==> config.mk <==
export PLATFORM = ihp-sg13g2
export DESIGN_NAME = vote_tally
export DESIGN_NICKNAME = d
export VERILOG_FILES = /design/src/rtl/vote_tally.sv
export SDC_FILE = /design/constraint.sdc
export NUM_CORES = 1
export LEC_CHECK = 0
export BUFFER_PORTS_ARGS = -buffer_cell sg13g2_buf_4
export CAP_MARGIN = 0
export CORE_ASPECT_RATIO = 1.1
export CORE_MARGIN = 20
export CORE_UTILIZATION = 45
export CTS_CLUSTER_SIZE = 6
export DETAILED_ROUTE_END_ITERATION = 12
export PLACE_DENSITY = 0.69
export SYNTH_ARGS = -nofsm -noshare
export SYNTH_HDL_FRONTEND = slang
export SYNTH_SLANG_ARGS = --single-unit
==> constraint.sdc <==
create_clock -name clk -period 1.38 [get_ports clk]
set_clock_uncertainty 0.15 [all_clocks]
set_input_delay 0.138 -clock clk [delete_from_list [all_inputs] [get_ports clk]]
set_output_delay 0.138 -clock clk [all_outputs]
set_load 0.005 [all_outputs]
==> src/rtl/vote_tally.sv <==
// Ballot-collection unit: one vote per issued ballot, saturating per-candidate counts,
// with results frozen once the poll is closed.
module vote_tally #(
    parameter int N_CAND  = 3,
    parameter int CNT_W   = 4,
    parameter int TIMEOUT = 16
) (
    input  logic                    clk,
    input  logic                    rst_n,
    input  logic                    ballot_issue,
    input  logic                    close_poll,
    input  logic                    clear_counts,
    input  logic                    vote_valid,
    input  logic [1:0]              vote_sel,
    output logic [4*N_CAND-1:0]     candidate_numbers,
    output logic [CNT_W*N_CAND-1:0] vote_counts,
    output logic [CNT_W+1:0]        total_votes,
    output logic                    vote_ack,
    output logic                    vote_err,
    output logic                    ballot_timeout,
    output logic                    overflow,
    output logic                    ballot_open,
    output logic                    results_valid
);

    localparam int TW    = (TIMEOUT > 2) ? $clog2(TIMEOUT) : 1;
    localparam int TOT_W = CNT_W + 2;

    localparam logic [CNT_W-1:0] CNT_MAX = '1;
    localparam logic [CNT_W-1:0] CNT_ONE = 1;
    localparam logic [TOT_W-1:0] TOT_MAX = '1;
    localparam logic [TOT_W-1:0] TOT_ONE = 1;
    localparam logic [TW-1:0]    TMO_ONE = 1;
    localparam logic [TW-1:0]    TMO_END = TW'(TIMEOUT - 1);

    typedef enum logic [1:0] {
        S_IDLE,
        S_ARMED,
        S_CLOSED
    } state_t;

    state_t                         state_q, state_d;
    logic [TW-1:0]                  tmo_q, tmo_d;
    logic [N_CAND-1:0][CNT_W-1:0]   cnt_q, cnt_d;
    logic [TOT_W-1:0]               tot_q, tot_d;
    logic                           ovf_q, ovf_d;
    logic                           ack_q, ack_d;
    logic                           err_q, err_d;
    logic                           to_q, to_d;
    logic                           sel_ok;

    assign sel_ok = (int'(vote_sel) < N_CAND);

    always_comb begin
        candidate_numbers = '0;
        for (int unsigned i = 0; i < N_CAND; i++) begin
            candidate_numbers[4*i +: 4] = 4'(i);
        end
    end

    always_comb begin
        state_d = state_q;
        tmo_d   = tmo_q;
        cnt_d   = cnt_q;
        tot_d   = tot_q;
        ovf_d   = ovf_q;
        ack_d   = 1'b0;
        err_d   = 1'b0;
        to_d    = 1'b0;
        case (state_q)
            S_IDLE: begin
                if (close_poll) begin
                    state_d = S_CLOSED;
                end else if (clear_counts) begin
                    cnt_d = '0;
                    tot_d = '0;
                    ovf_d = 1'b0;
                end else if (ballot_issue) begin
                    state_d = S_ARMED;
                    tmo_d   = '0;
                end
            end
            S_ARMED: begin
                if (vote_valid && sel_ok) begin
                    for (int unsigned i = 0; i < N_CAND; i++) begin
                        if (vote_sel == 2'(i)) begin
                            if (cnt_q[i] == CNT_MAX) ovf_d = 1'b1;
                            else                     cnt_d[i] = cnt_q[i] + CNT_ONE;
                        end
                    end
                    if (tot_q != TOT_MAX) tot_d = tot_q + TOT_ONE;
                    ack_d   = 1'b1;
                    state_d = S_IDLE;
                end else begin
                    // An out-of-range press does not stop the ballot from ageing.
                    err_d = vote_valid;
                    if (tmo_q == TMO_END) begin
                        to_d    = 1'b1;
                        state_d = S_IDLE;
                    end else begin
                        tmo_d = tmo_q + TMO_ONE;
                    end
                end
            end
            S_CLOSED: ;
            default: state_d = S_IDLE;
        endcase
    end

    always_ff @(posedge clk or negedge rst_n) begin
        if (!rst_n) begin
            state_q <= S_IDLE;
            tmo_q   <= '0;
            cnt_q   <= '0;
            tot_q   <= '0;
            ovf_q   <= 1'b0;
            ack_q   <= 1'b0;
            err_q   <= 1'b0;
            to_q    <= 1'b0;
        end else begin
            state_q <= state_d;
            tmo_q   <= tmo_d;
            cnt_q   <= cnt_d;
            tot_q   <= tot_d;
            ovf_q   <= ovf_d;
            ack_q   <= ack_d;
            err_q   <= err_d;
            to_q    <= to_d;
        end
    end

    assign vote_counts    = cnt_q;
    assign total_votes    = tot_q;
    assign overflow       = ovf_q;
    assign vote_ack       = ack_q;
    assign vote_err       = err_q;
    assign ballot_timeout = to_q;
    assign ballot_open    = (state_q == S_ARMED);
    assign results_valid  = (state_q == S_CLOSED);

endmodule

Word-level counts from Yosys, hierarchy flattened
Index checks and enable logic that the tools add are counted.
- bits in registers: 28
- input bits: 8
- output and inout port bits: 36
- word-level logic and storage cells: 98
- $add $sub $neg: 5
- order comparisons: 1
- equal/unequal tests: 26
- muxes and demuxes: 44
- bitwise logic cells: 1
- reduce and logical (&&, ||, !) cells: 11
- operator list (cell ; number):
    $mux 4 ; 11
    $mux 12 ; 3
    $mux 6 ; 4
    $pmux 12 s2 ; 1
    $reduce_and 6->1 ; 4
    $ne 2x2->1 const B ; 9
    $add 4x1->4 const B ; 4
    $eq 4x4->1 const B ; 4
    $mux 1 ; 16
    $pmux 6 s2 ; 1
    $mux 2 ; 5
    $ne 2x1->1 const B ; 5
    $pmux 4 s2 ; 1
    $reduce_and 4->1 ; 2
    $add 6x1->6 const B ; 1
    $ne 3x3->1 const B ; 2
    $ne 6x6->1 const B ; 1
    $pmux 2 s3 ; 1
    $reduce_and 5->1 ; 1
    $eq 2x1->1 const B ; 2
    $eq 2x2->1 const B ; 2
    $logic_not 2->1 ; 2
    $ne 3x1->1 const B ; 1
    $lt 2x2->1 const B ; 1
    4 further kinds ; 4

Depth between registers and ports, before layout
Gate-level depths: netlist of the first run.
- depth in word-level cells: 9
- gate-level depth with buffers: 7

Worst setup path before layout of the first run
OpenSTA, ideal clock, no wires.
- path type: flip-flop to flip-flop
- from: register state_q[0]
- to: register cnt_q (netlist bit vote_counts[2])
- setup time: 122 ps
- arrival time: 821 ps
- data required time: 1108 ps
- setup slack: 287 ps
- cell stages (with the launch flop): 6
- buffers on the path: 1
- clock period less this slack: 1093 ps
- cell sequence: dfrbpq_1 -> buf_8 -> nor2_1 -> or2_1 -> nor4_1 -> mux2_1
- cells in the longest elaborated chain, start to end: 3
- elaborated cells between the ends (all ways): 10
- classes of those cells: eq/ne: 6; mux: 1; reduce/logical: 3
- ends and longest elaborated chain (item ; line ; RTL):
    start, declared ; 42 ; state_t state_q, state_d;
    start signal, assigned ; 121 ; state_q <= state_d;
    $eq 2x1->1 / $logic_not 2->1 (equally long branches) ; 70 ; case (state_q)
    $ne 2x1->1 (no source line), or another cell as far along ; -- ;
    $reduce_and 6->1 (no source line) ; -- ;
    end signal, assigned ; 123 ; cnt_q <= cnt_d;
    end, declared ; 44 ; logic [N_CAND-1:0][CNT_W-1:0] cnt_q, cnt_d;
Parallel ways exist; a longest one is shown, timed or not.
A chain may end at the register's enable or synchronous reset.

Worst setup path after layout of the first run
- from: input port vote_sel[0]
- to: register cnt_q (netlist bit vote_counts[1])
- cells in the longest elaborated chain, start to end: 4
- elaborated cells between the ends (all ways): 6
- classes of those cells: order compare: 1; eq/ne: 2; reduce/logical: 3
- ends and longest elaborated chain (item ; line ; RTL):
    start, declared ; 14 ; input logic [1:0] vote_sel,
    $lt 2x2->1 ; 52 ; assign sel_ok = (int'(vote_sel) < N_CAND);
    $logic_and 1x1->1 ; 84 ; if (vote_valid && sel_ok) begin
    $ne 2x1->1 (no source line) ; -- ;
    $reduce_and 6->1 (no source line) * ; -- ;
Every way passes the cells marked *; elsewhere a longest branch is shown, timed or not.

==> results.py, run 1 <==
metrics = {
    "timing": {
        "rsz0062_at_grt": "false",
        "finalCriticalPeriod_ns": 1.33,
        "fmax_ghz": 0.752,
        "worst-slew-pin-transition_ns": 0.241,
        "fin_ws_ns": 0.0506,
        "finalSetupViolCount": 0,
        "slew_headroom_pct": 90.4,
        "timing.setup.tns_ns": 0,
        "maxSlewViolCount": 0,
        "fin_crit_sh_pct": 96.3,
        "drv_fanout": 0,
        "hold_viol": 0,
    },
    "cts": {
        "clock_latency_ns": 0.20,
        "clockRootBuffer": "buf_4",
        "cts_tree": "done",
        "numCtsBuffers": 5,
        "cts_sinks": 28,
        "clk_pin_slew_ns": 0.05,
        "clock_path_buffers": 2,
        "h-tree-depth": 2,
    },
    "worst_setup_path": {
        "r2r-end": "vote_counts[9]",
        "cp-end-kind": "flop",
        "crit_path_max_fanout": 7,
        "arrival_ns": 1.26,
        "crit_start": "vote_sel[0]",
        "reg2reg_depth": 6,
        "rrSetupSlack_ns": 0.11,
        "worstSetupStartpointType": "primary input",
        "critPathRequiredTime_ns": 1.32,
        "path_class": "in2reg",
        "reg2reg_from": "state_q[1]",
    },
    "global_routing": {
        "grt_max_degree": 9,
        "grt_use_total_pct": 6.06,
        "antenna_found_initial": 0,
        "grt_pass1_wl_um": 9840,
        "overflow": 0,
        "grt_pass1_vias": 1470,
    },
    "synth": {
        "yosys_warnings": 1,
        "synth_cell_types": 32,
        "synth-seq-cells": 28,
        "yosysMostFrequentCell": "dfrbpq_1",
        "synthTopCellsByCount": "28 x dfrbpq_1, 15 x nand2_1, 14 x inv_1, 14 x nor2_1",
        "synth_area_leaders": "dfrbpq_1 46%, and4_1 3.9%, nand2_1 3.7%, nand4_1 3.7%, a21oi_1 3.7%",
        "syn_area_mm2": 0.00297,
        "synth_flop_cell": "dfrbpq_1",
        "syn-instance-count": 190,
        "synth_area_per_cell_um2": 15.6,
        "synth_top_area_share_pct": 46.2,
        "ys_seq_area_share_pct": 46.2,
        "synth_area_leader_cell": "dfrbpq_1",
    },
    "die": {
        "initial_core_util_pct": 48.7,
        "dieHeight_um": 125,
        "fp.dieW_um": 117,
        "fp-row-count": 21,
        "taps": 0,
        "die-area_mm2": 0.0147,
        "pin_count": 44,
        "core_area_mm2": 0.00610,
    },
    "detailed_routing": {
        "vias_per_cell": 6.21,
        "ant_nets": 0,
        "drc": 0,
        "drt_iter0_markers": 97,
        "wirelength_um": 6330,
        "wire_per_inst_um": 26.8,
        "vias": 1466,
        "first_pass_iters": 4,
    },
    "cells_and_area": {
        "nets": 246,
        "antennaDiodeCount": 0,
        "n_fill_cell": 345,
        "syn_to_final_growth_pct": 20.3,
        "drive_gt1_share_pct": 19.5,
        "area.sequential_mm2": 0.00137,
        "fin_util_pct": 58.5,
        "multi_input_area_mm2": 0.00135,
    },
    "power_and_ir_drop": {
        "vdd_drop_max_v": 0.00356,
        "p_per_area_mw_per_mm2": 451,
        "p_leak_nw": 173,
    },
    "outcome": {
        "outcome": "finished clean",
    },
    "hold_path": {
        "hold_class": "in2reg",
        "min_path_cells": 3,
        "min_delay_worst_endpoint": "overflow",
        "min_from": "vote_sel[1]",
    },
    "placed_design": {
        "dpl.hpwl_um": 5010,
        "gp_congestion": 0.500,
        "pre_cts_ws_ns": 0.0829,
        "io_buffers": 31,
    },
    "run": {
        "max_cap_viol_count": 0,
    },
}
[cell type report]
cell class                 instances  area share [%]
multi-input combinational        129            37.9
inverter                          16            2.75
sequential                        28            38.4
tie                               12            2.44
clock buffer                       5            2.03
timing repair buffer              46            16.4
[what timing repair did]
item	4_1_cts	5_1_grt
hold endpoints to repair	4	0
hold buffers	3	0
setup buffers	0	2
setup endpoints to repair	0	3
resized for setup	0	1
[worst max-delay path by stage]
stage / to / slack [ns] / cells after the start
6_report: vote_counts[1] / 0.05 / 6
5_1_grt: vote_counts[11] / 0.02 / 6
4_1_cts: vote_counts[1] / 0.05 / 6
3_5_place_dp: vote_counts[1] / 0.08 / 5
3_3_place_gp: vote_counts[1] / 0.11 / 5
2_1_floorplan: vote_counts[2] / 0.29 / 5
[worst max-delay path, stage by stage]
cell and delay [ns]:
dlygate4sd3_1 0.36, buf_4 0.09, nor2_1 0.10, nand3_1 0.14, a221oi_1 0.23, mux2_1 0.21
[flip-flops by register name, indices dropped and copies added, names as in the netlist]
signal and cells:
vote_ack 1, total_votes 6, state_q 2, ballot_timeout 1, overflow 1, vote_err 1
tmo_q 4, vote_counts 12
[routing by layer]
metal	up-vias	track usage [%]	wire length (um)
Metal1	762	-	-
Metal2	676	16.3	3640
Metal3	28	8.89	2600
Metal4	0	0	94
Metal5	-	0	0
[through the flow]
stage	hold slack [ns]	power (mW)	area [um2]	std cells
4_1_cts	0.0447	1.62	3550	234
3_5_place_dp	0.162	1.32	3430	226
5_1_grt	0.0556	1.67	3570	236
2_1_floorplan	0.0745	1.24	3040	200
6_report	0.0613	1.61	3570	236
3_3_place_gp	0.144	1.32	3430	226
[cell families (layout without fill, tap and decap cells)]
kind of cell           Yosys count  in the layout  share of synthesized area, %
multiplexers                     5              5                          3.06
AND/OR/NAND/NOR                 88             88                          29.5
AO/OA/AOI/OAI                   36             36                          12.8
other                            2             12                         0.489
buffers and inverters           31             67                          7.83
flip-flops                      28             28                          46.2
[cells in the final DEF, fill, tap and decap left out, types with 5 or more instances in the layout]
cell and instances:
inv_1 14, nand2_1 15, and2_1 6, and4_1 8, o21ai_1 10, dfrbpq_1 28, nand2b_1 5, buf_4 36
nand4_1 10, a21oi_1 12, nor2_1 14, mux2_1 5, nor3_1 5, a21o_1 8, nand3_1 9, buf_1 12
tielo 10
[where the power goes]
group	total (mW)	internal, mW	switching, mW
registers	1.18	1.14	0.0383
logic	0.139	0.0753	0.0641
clock network	0.294	0.134	0.160
total	1.61	1.35	0.262
(Power assumes the default switching activity.)
==> run 2: changes to the inputs <==
--- a/config.mk
+++ b/config.mk
@@ -13,6 +13,7 @@
 export CTS_CLUSTER_SIZE = 6
 export DETAILED_ROUTE_END_ITERATION = 12
 export PLACE_DENSITY = 0.69
+export SETUP_SLACK_MARGIN = 0.3
 export SYNTH_ARGS = -nofsm -noshare
 export SYNTH_HDL_FRONTEND = slang
 export SYNTH_SLANG_ARGS = --single-unit
==> run 2 against run 1 <==
Compared with the run above: worst setup slack gained 0.12 ns; utilization is 3.5 points higher; non-clock buffer count is 16 higher; sequential power is essentially flat; routed wire length rose by 1.9%; global-route usage is essentially flat; die area is the same; worst hold slack worse by 0.0035 ns; sequential cell count did not move; total power up 0.56%; first-iteration DRC count rose by 5.2%; critical path type is now reg2reg; largest cell class unchanged; largest power group unchanged.
==> results.py, run 2 (same netlist as run 1, synthesis figures left out) <==
metrics = {
    "outcome": {
        "outcome": "finished clean",
    },
    "timing": {
        "fmax_ghz": 0.828,
        "finalCriticalPeriod_ns": 1.21,
        "drv_fanout": 0,
        "hold_ws_ns": 0.0578,
        "finalSetupViolCount": 0,
        "slew_headroom_pct": 90.7,
        "rsz0062_at_grt": "true",
        "timing.setup.tns_ns": 0,
        "hold_viol": 0,
        "worst-slew-pin-transition_ns": 0.234,
        "maxSlewViolCount": 0,
        "fin_crit_sh_pct": 87.5,
    },
    "global_routing": {
        "grt_pass1_wl_um": 10100,
        "overflow": 0,
        "grt_pass1_vias": 1545,
        "grt_max_degree": 9,
        "grt_use_total_pct": 6.10,
        "antenna_found_initial": 0,
    },
    "detailed_routing": {
        "metal2_length_um": 3630,
        "first_pass_iters": 4,
        "wl_metal4_um": 173,
        "vias_per_cell": 6.18,
        "wire_per_inst_um": 25.6,
        "wirelength_um": 6450,
        "wl_metal3_um": 2660,
        "drt_iter0_markers": 102,
        "vias": 1557,
        "routed.top_layer": "Metal4",
        "ant_nets": 0,
        "drc": 0,
    },
    "cts": {
        "clk_pin_slew_ns": 0.05,
        "cts_sinks": 28,
        "clock_path_buffers": 2,
        "h-tree-depth": 2,
        "cts_tree": "done",
        "numCtsBuffers": 5,
        "clock_latency_ns": 0.20,
        "clockRootBuffer": "buf_4",
    },
    "cells_and_area": {
        "syn_to_final_growth_pct": 27.6,
        "fin_area_mm2": 0.00378,
        "n_fill_cell": 316,
        "layout_common_cells": "36 x buf_4, 21 x buf_1, 19 x dfrbpq_1, 15 x nand2_1, 13 x inv_1",
        "mostFrequentLayoutCell": "buf_4",
        "area.sequential_mm2": 0.00139,
        "antennaDiodeCount": 0,
        "drive_gt1_share_pct": 27.4,
        "multi_input_area_mm2": 0.00138,
        "nets": 262,
        "largest_register_ff_count": 12,
    },
    "die": {
        "fp.dieW_um": 117,
        "core_area_mm2": 0.00610,
        "pin_count": 44,
        "initial_core_util_pct": 48.7,
        "fp-row-count": 21,
        "taps": 0,
        "die-area_mm2": 0.0147,
        "dieHeight_um": 125,
    },
    "worst_setup_path": {
        "arrival_ns": 1.14,
        "path_cells": "buf_8, nand2b_2, buf_1, a221oi_1, mux2_1",
        "path_class": "reg2reg",
        "critical_path.top_delay_family": "compound AO/OA/AOI/OAI gates",
        "crit_path_max_fanout": 8,
        "critPathRequiredTime_ns": 1.31,
        "crit_slowest_cell": "a221oi_1",
        "worstSetupStartpointType": "flop",
        "critPathBufInv": 2,
        "cp-end-kind": "flop",
        "slowest_delay_ns": 0.22,
    },
    "placed_design": {
        "dpl.hpwl_um": 4800,
        "dpl-instance-area_mm2": 0.00343,
        "io_buffers": 31,
        "gp_congestion": 0.506,
    },
    "power_and_ir_drop": {
        "vdd_drop_max_v": 0.00280,
        "p_leak_nw": 169,
        "p_per_area_mw_per_mm2": 428,
    },
    "run": {
        "max_cap_viol_count": 0,
    },
    "hold_path": {
        "hold_class": "in2reg",
    },
}
## run 2: layer usage
layer | track usage [%] | vias to the layer above
Metal2 | 16.4 | 723
Metal4 | 0 | 0
Metal5 | 0 | -
Metal1 | - | 796
Metal3 | 8.98 | 38
## run 2: what timing repair did
action / 4_1_cts / 5_1_grt
gates resized for setup: 21 / 6
cloned: 0 / 0
endpoints found under the hold margin: 2 / 3
hold buffers: 2 / 1
setup buffers: 15 / 4
pin swaps: 21 / 8
endpoints found under the setup margin: 27 / 26
## run 2: final timing paths
| kind | endpoint | startpoint | slack [ns] | cells after the start |
|---|---|---|---|---|
| max | vote_counts[0] | state_q[0] | 0.17 | 5 |
| min | overflow | vote_sel[1] | 0.06 | 3 |
| max reg2reg | vote_counts[0] | state_q[0] | 0.17 | 5 |
| min reg2reg | tmo_q[1] | tmo_q[1] | 0.17 | 2 |
| max in group asynchronous | total_votes[4] | rst_n | 0.41 | 3 |
| min in group asynchronous | vote_counts[8] | rst_n | 0.37 | 2 |
## run 2: through the flow
stage          setup WS (ns)  power (mW)  utilization (%)  cells
3_5_place_dp          0.0520        1.32             56.3    225
2_1_floorplan          0.302        1.24                -    200
5_1_grt                0.160        1.67             62.1    252
6_report               0.172        1.62             62.1    252
4_1_cts                0.223        1.62             61.0    247
3_3_place_gp          0.0588        1.32             56.3    225
## run 2: cell type report
type                       instances  area share [%]
tie                               12            2.30
sequential                        28            36.7
clock buffer                       5            1.92
multi-input combinational        129            36.4
inverter                          16            2.64
timing repair buffer              62            20.0
## run 2: tightest hold or removal path: stages
cell      delay [ns]
buf_4           0.08
or2_1           0.08
a221oi_1        0.06
## run 2: power breakdown
part / total (mW) / switching [mW] / internal (mW)
clock network: 0.295 / 0.161 / 0.134
logic: 0.144 / 0.0658 / 0.0785
registers: 1.18 / 0.0359 / 1.14
==> run 3: changes to the inputs <==
--- a/config.mk
+++ b/config.mk
@@ -7,13 +7,15 @@
 export LEC_CHECK = 0
 export BUFFER_PORTS_ARGS = -buffer_cell sg13g2_buf_4
 export CAP_MARGIN = 0
+export CELL_PAD_IN_SITES_DETAIL_PLACEMENT = 0
+export CELL_PAD_IN_SITES_GLOBAL_PLACEMENT = 1
 export CORE_ASPECT_RATIO = 1.1
 export CORE_MARGIN = 20
-export CORE_UTILIZATION = 45
+export CORE_UTILIZATION = 42
 export CTS_CLUSTER_SIZE = 6
 export DETAILED_ROUTE_END_ITERATION = 12
-export PLACE_DENSITY = 0.69
-export SETUP_SLACK_MARGIN = 0.3
+export PLACE_DENSITY_LB_ADDON = 0.1
+export SETUP_SLACK_MARGIN = 0.02
 export SYNTH_ARGS = -nofsm -noshare
 export SYNTH_HDL_FRONTEND = slang
 export SYNTH_SLANG_ARGS = --single-unit
==> constraint.sdc (replaced) <==
create_clock -name clk -period 1.38 [get_ports clk]
set_clock_uncertainty 0.15 [all_clocks]
set_input_delay 0.138 -clock clk [delete_from_list [all_inputs] [get_ports clk]]
set_output_delay 0.138 -clock clk [all_outputs]
set_load 0.01 [all_outputs]
==> run 3 against run 2 <==
Compared with the run above: non-clock buffer count shrank 14; largest power group unchanged; sequential power about the same; via count fell by 9.7%; routed wire length decreased by 3.5%; worst setup slack lost 0.11 ns; highest routed layer unchanged; critical path type is now in2reg.
==> results.py, run 3 (same netlist as run 1, synthesis figures left out) <==
metrics = {
    "worst_setup_path": {
        "critical_path.top_delay_family": "buffers and inverters",
        "reg2reg_from": "state_q[0]",
        "worstSetupStartpointType": "primary input",
        "critPathRequiredTime_ns": 1.31,
        "path_class": "in2reg",
        "slowest_delay_ns": 0.37,
        "rrSetupSlack_ns": 0.15,
        "critPathBufInv": 2,
        "crit_path_max_fanout": 7,
        "r2r-end": "vote_counts[8]",
        "path_cells": "dlygate4sd3_1, buf_4, nand2_1, a21oi_1, nor4_1, mux2_1",
        "arrival_ns": 1.25,
        "reg2reg_depth": 5,
        "cp-end-kind": "flop",
        "crit_slowest_cell": "dlygate4sd3_1",
    },
    "die": {
        "pin_count": 44,
        "die-area_mm2": 0.0154,
        "initial_core_util_pct": 44.8,
        "dieHeight_um": 128,
        "taps": 0,
        "fp-row-count": 22,
        "fp.dieW_um": 120,
        "core_area_mm2": 0.00663,
    },
    "power_and_ir_drop": {
        "p_leak_nw": 206,
        "p_per_area_mw_per_mm2": 451,
        "power.total_mw": 1.62,
        "vdd_drop_max_v": 0.00259,
    },
    "cells_and_area": {
        "n_fill_cell": 392,
        "largest_register_ff_count": 12,
        "layout_common_cells": "36 x buf_4, 28 x dfrbpq_1, 15 x nand2_1, 14 x inv_1, 13 x nor2_1",
        "mostFrequentLayoutCell": "buf_4",
        "nets": 248,
        "drive_gt1_share_pct": 20.6,
        "area.sequential_mm2": 0.00137,
        "multi_input_area_mm2": 0.00135,
        "syn_to_final_growth_pct": 20.9,
        "antennaDiodeCount": 0,
    },
    "timing": {
        "finalSetupViolCount": 0,
        "drv_fanout": 0,
        "fin_crit_sh_pct": 95.4,
        "rsz0062_at_grt": "false",
        "fmax_ghz": 0.760,
        "maxSlewViolCount": 0,
        "worst-slew-pin-transition_ns": 0.247,
        "hold_viol": 0,
        "slew_headroom_pct": 90.1,
        "finalCriticalPeriod_ns": 1.32,
        "timing.setup.tns_ns": 0,
    },
    "detailed_routing": {
        "wire_per_inst_um": 26.2,
        "vias_per_cell": 5.91,
        "ant_nets": 0,
        "drt_iter0_markers": 52,
        "first_pass_iters": 4,
        "wirelength_um": 6230,
        "drc": 0,
        "vias": 1406,
    },
    "hold_path": {
        "min_delay_worst_endpoint": "state_q[1]",
        "hold_class": "in2reg",
        "min_from": "close_poll",
        "min_path_cells": 3,
    },
    "run": {
        "max_cap_viol_count": 0,
    },
    "cts": {
        "clk_pin_slew_ns": 0.05,
        "clock_path_buffers": 2,
        "cts_tree": "done",
        "numCtsBuffers": 5,
        "clockRootBuffer": "buf_4",
        "cts_sinks": 28,
        "clock_latency_ns": 0.19,
        "h-tree-depth": 2,
    },
    "global_routing": {
        "grt_use_total_pct": 5.71,
        "overflow": 0,
        "grt_max_degree": 9,
        "antenna_found_initial": 0,
        "grt_pass1_wl_um": 9550,
        "grt_pass1_vias": 1431,
    },
    "placed_design": {
        "io_buffers": 31,
        "dpl.hpwl_um": 4880,
        "gp_congestion": 0.544,
    },
    "outcome": {
        "outcome": "finished clean",
    },
}
## run 3: changes by cell type in the layout (fill, tap and decap cells not counted), sizes merged
| cell | delta |
|---|---|
| buf | -14 |
## run 3: metrics by stage
| step | setup slack, ns | hold WS, ns | instance area, um2 | utilization, % | cells |
|---|---|---|---|---|---|
| detailed placement | 0.109 | 0.160 | 3420 | 51.6 | 225 |
| CTS | 0.0437 | 0.00514 | 3530 | 53.2 | 232 |
| finish | 0.0636 | 0.0612 | 3590 | 54.1 | 238 |
| floorplan | 0.287 | 0.0745 | 3040 | - | 200 |
| global route | 0.0192 | 0.0632 | 3590 | 54.1 | 238 |
| global placement | 0.132 | 0.148 | 3420 | 51.6 | 225 |
## run 3: worst reg2reg max path, stage delays in order, from the launching register on
cell,delay [ns]
dfrbpq_1,0.25
buf_2,0.14
nor2_1,0.09
a21o_1,0.18
nand3_1,0.17
a21o_1,0.15
## run 3: what timing repair did
| action | in CTS | in global routing |
|---|---|---|
| setup buffers | 0 | 5 |
| hold endpoints to repair | 2 | 1 |
| hold buffers | 2 | 1 |
| gates resized for setup | 0 | 3 |
| setup endpoints to repair | 0 | 10 |
## run 3: final cells by class
class,instances,area share (%)
timing repair buffer,48,16.9
clock buffer,5,2.02
inverter,16,2.73
sequential,28,38.2
multi-input combinational,129,37.7
tie,12,2.43
## run 3: worst max-delay path by stage
stage,start,end,slack (ns),cells past startpoint
floorplan,state_q[0],vote_counts[2],0.29,5
global placement,state_q[0],vote_counts[0],0.13,4
detailed placement,state_q[0],vote_counts[10],0.11,6
CTS,vote_sel[0],vote_counts[0],0.04,6
global route,vote_sel[0],vote_counts[11],0.02,6
finish,vote_sel[0],vote_counts[2],0.06,6
## run 3: power breakdown
part           switching (mW)  internal (mW)  total [mW]
Sequential             0.0364           1.14        1.17
Combinational          0.0722         0.0747       0.147
Clock                   0.162          0.134       0.297
Total                   0.271           1.35        1.62
## run 3: routing by layer
layer	part of all wire, %	up-vias	wire length [um]	global-route usage [%]
Metal1	-	766	-	-
Metal2	55	634	3440	14.7
Metal5	0	-	0	0
Metal4	0.37	0	23	0
Metal3	44	6	2760	8.88
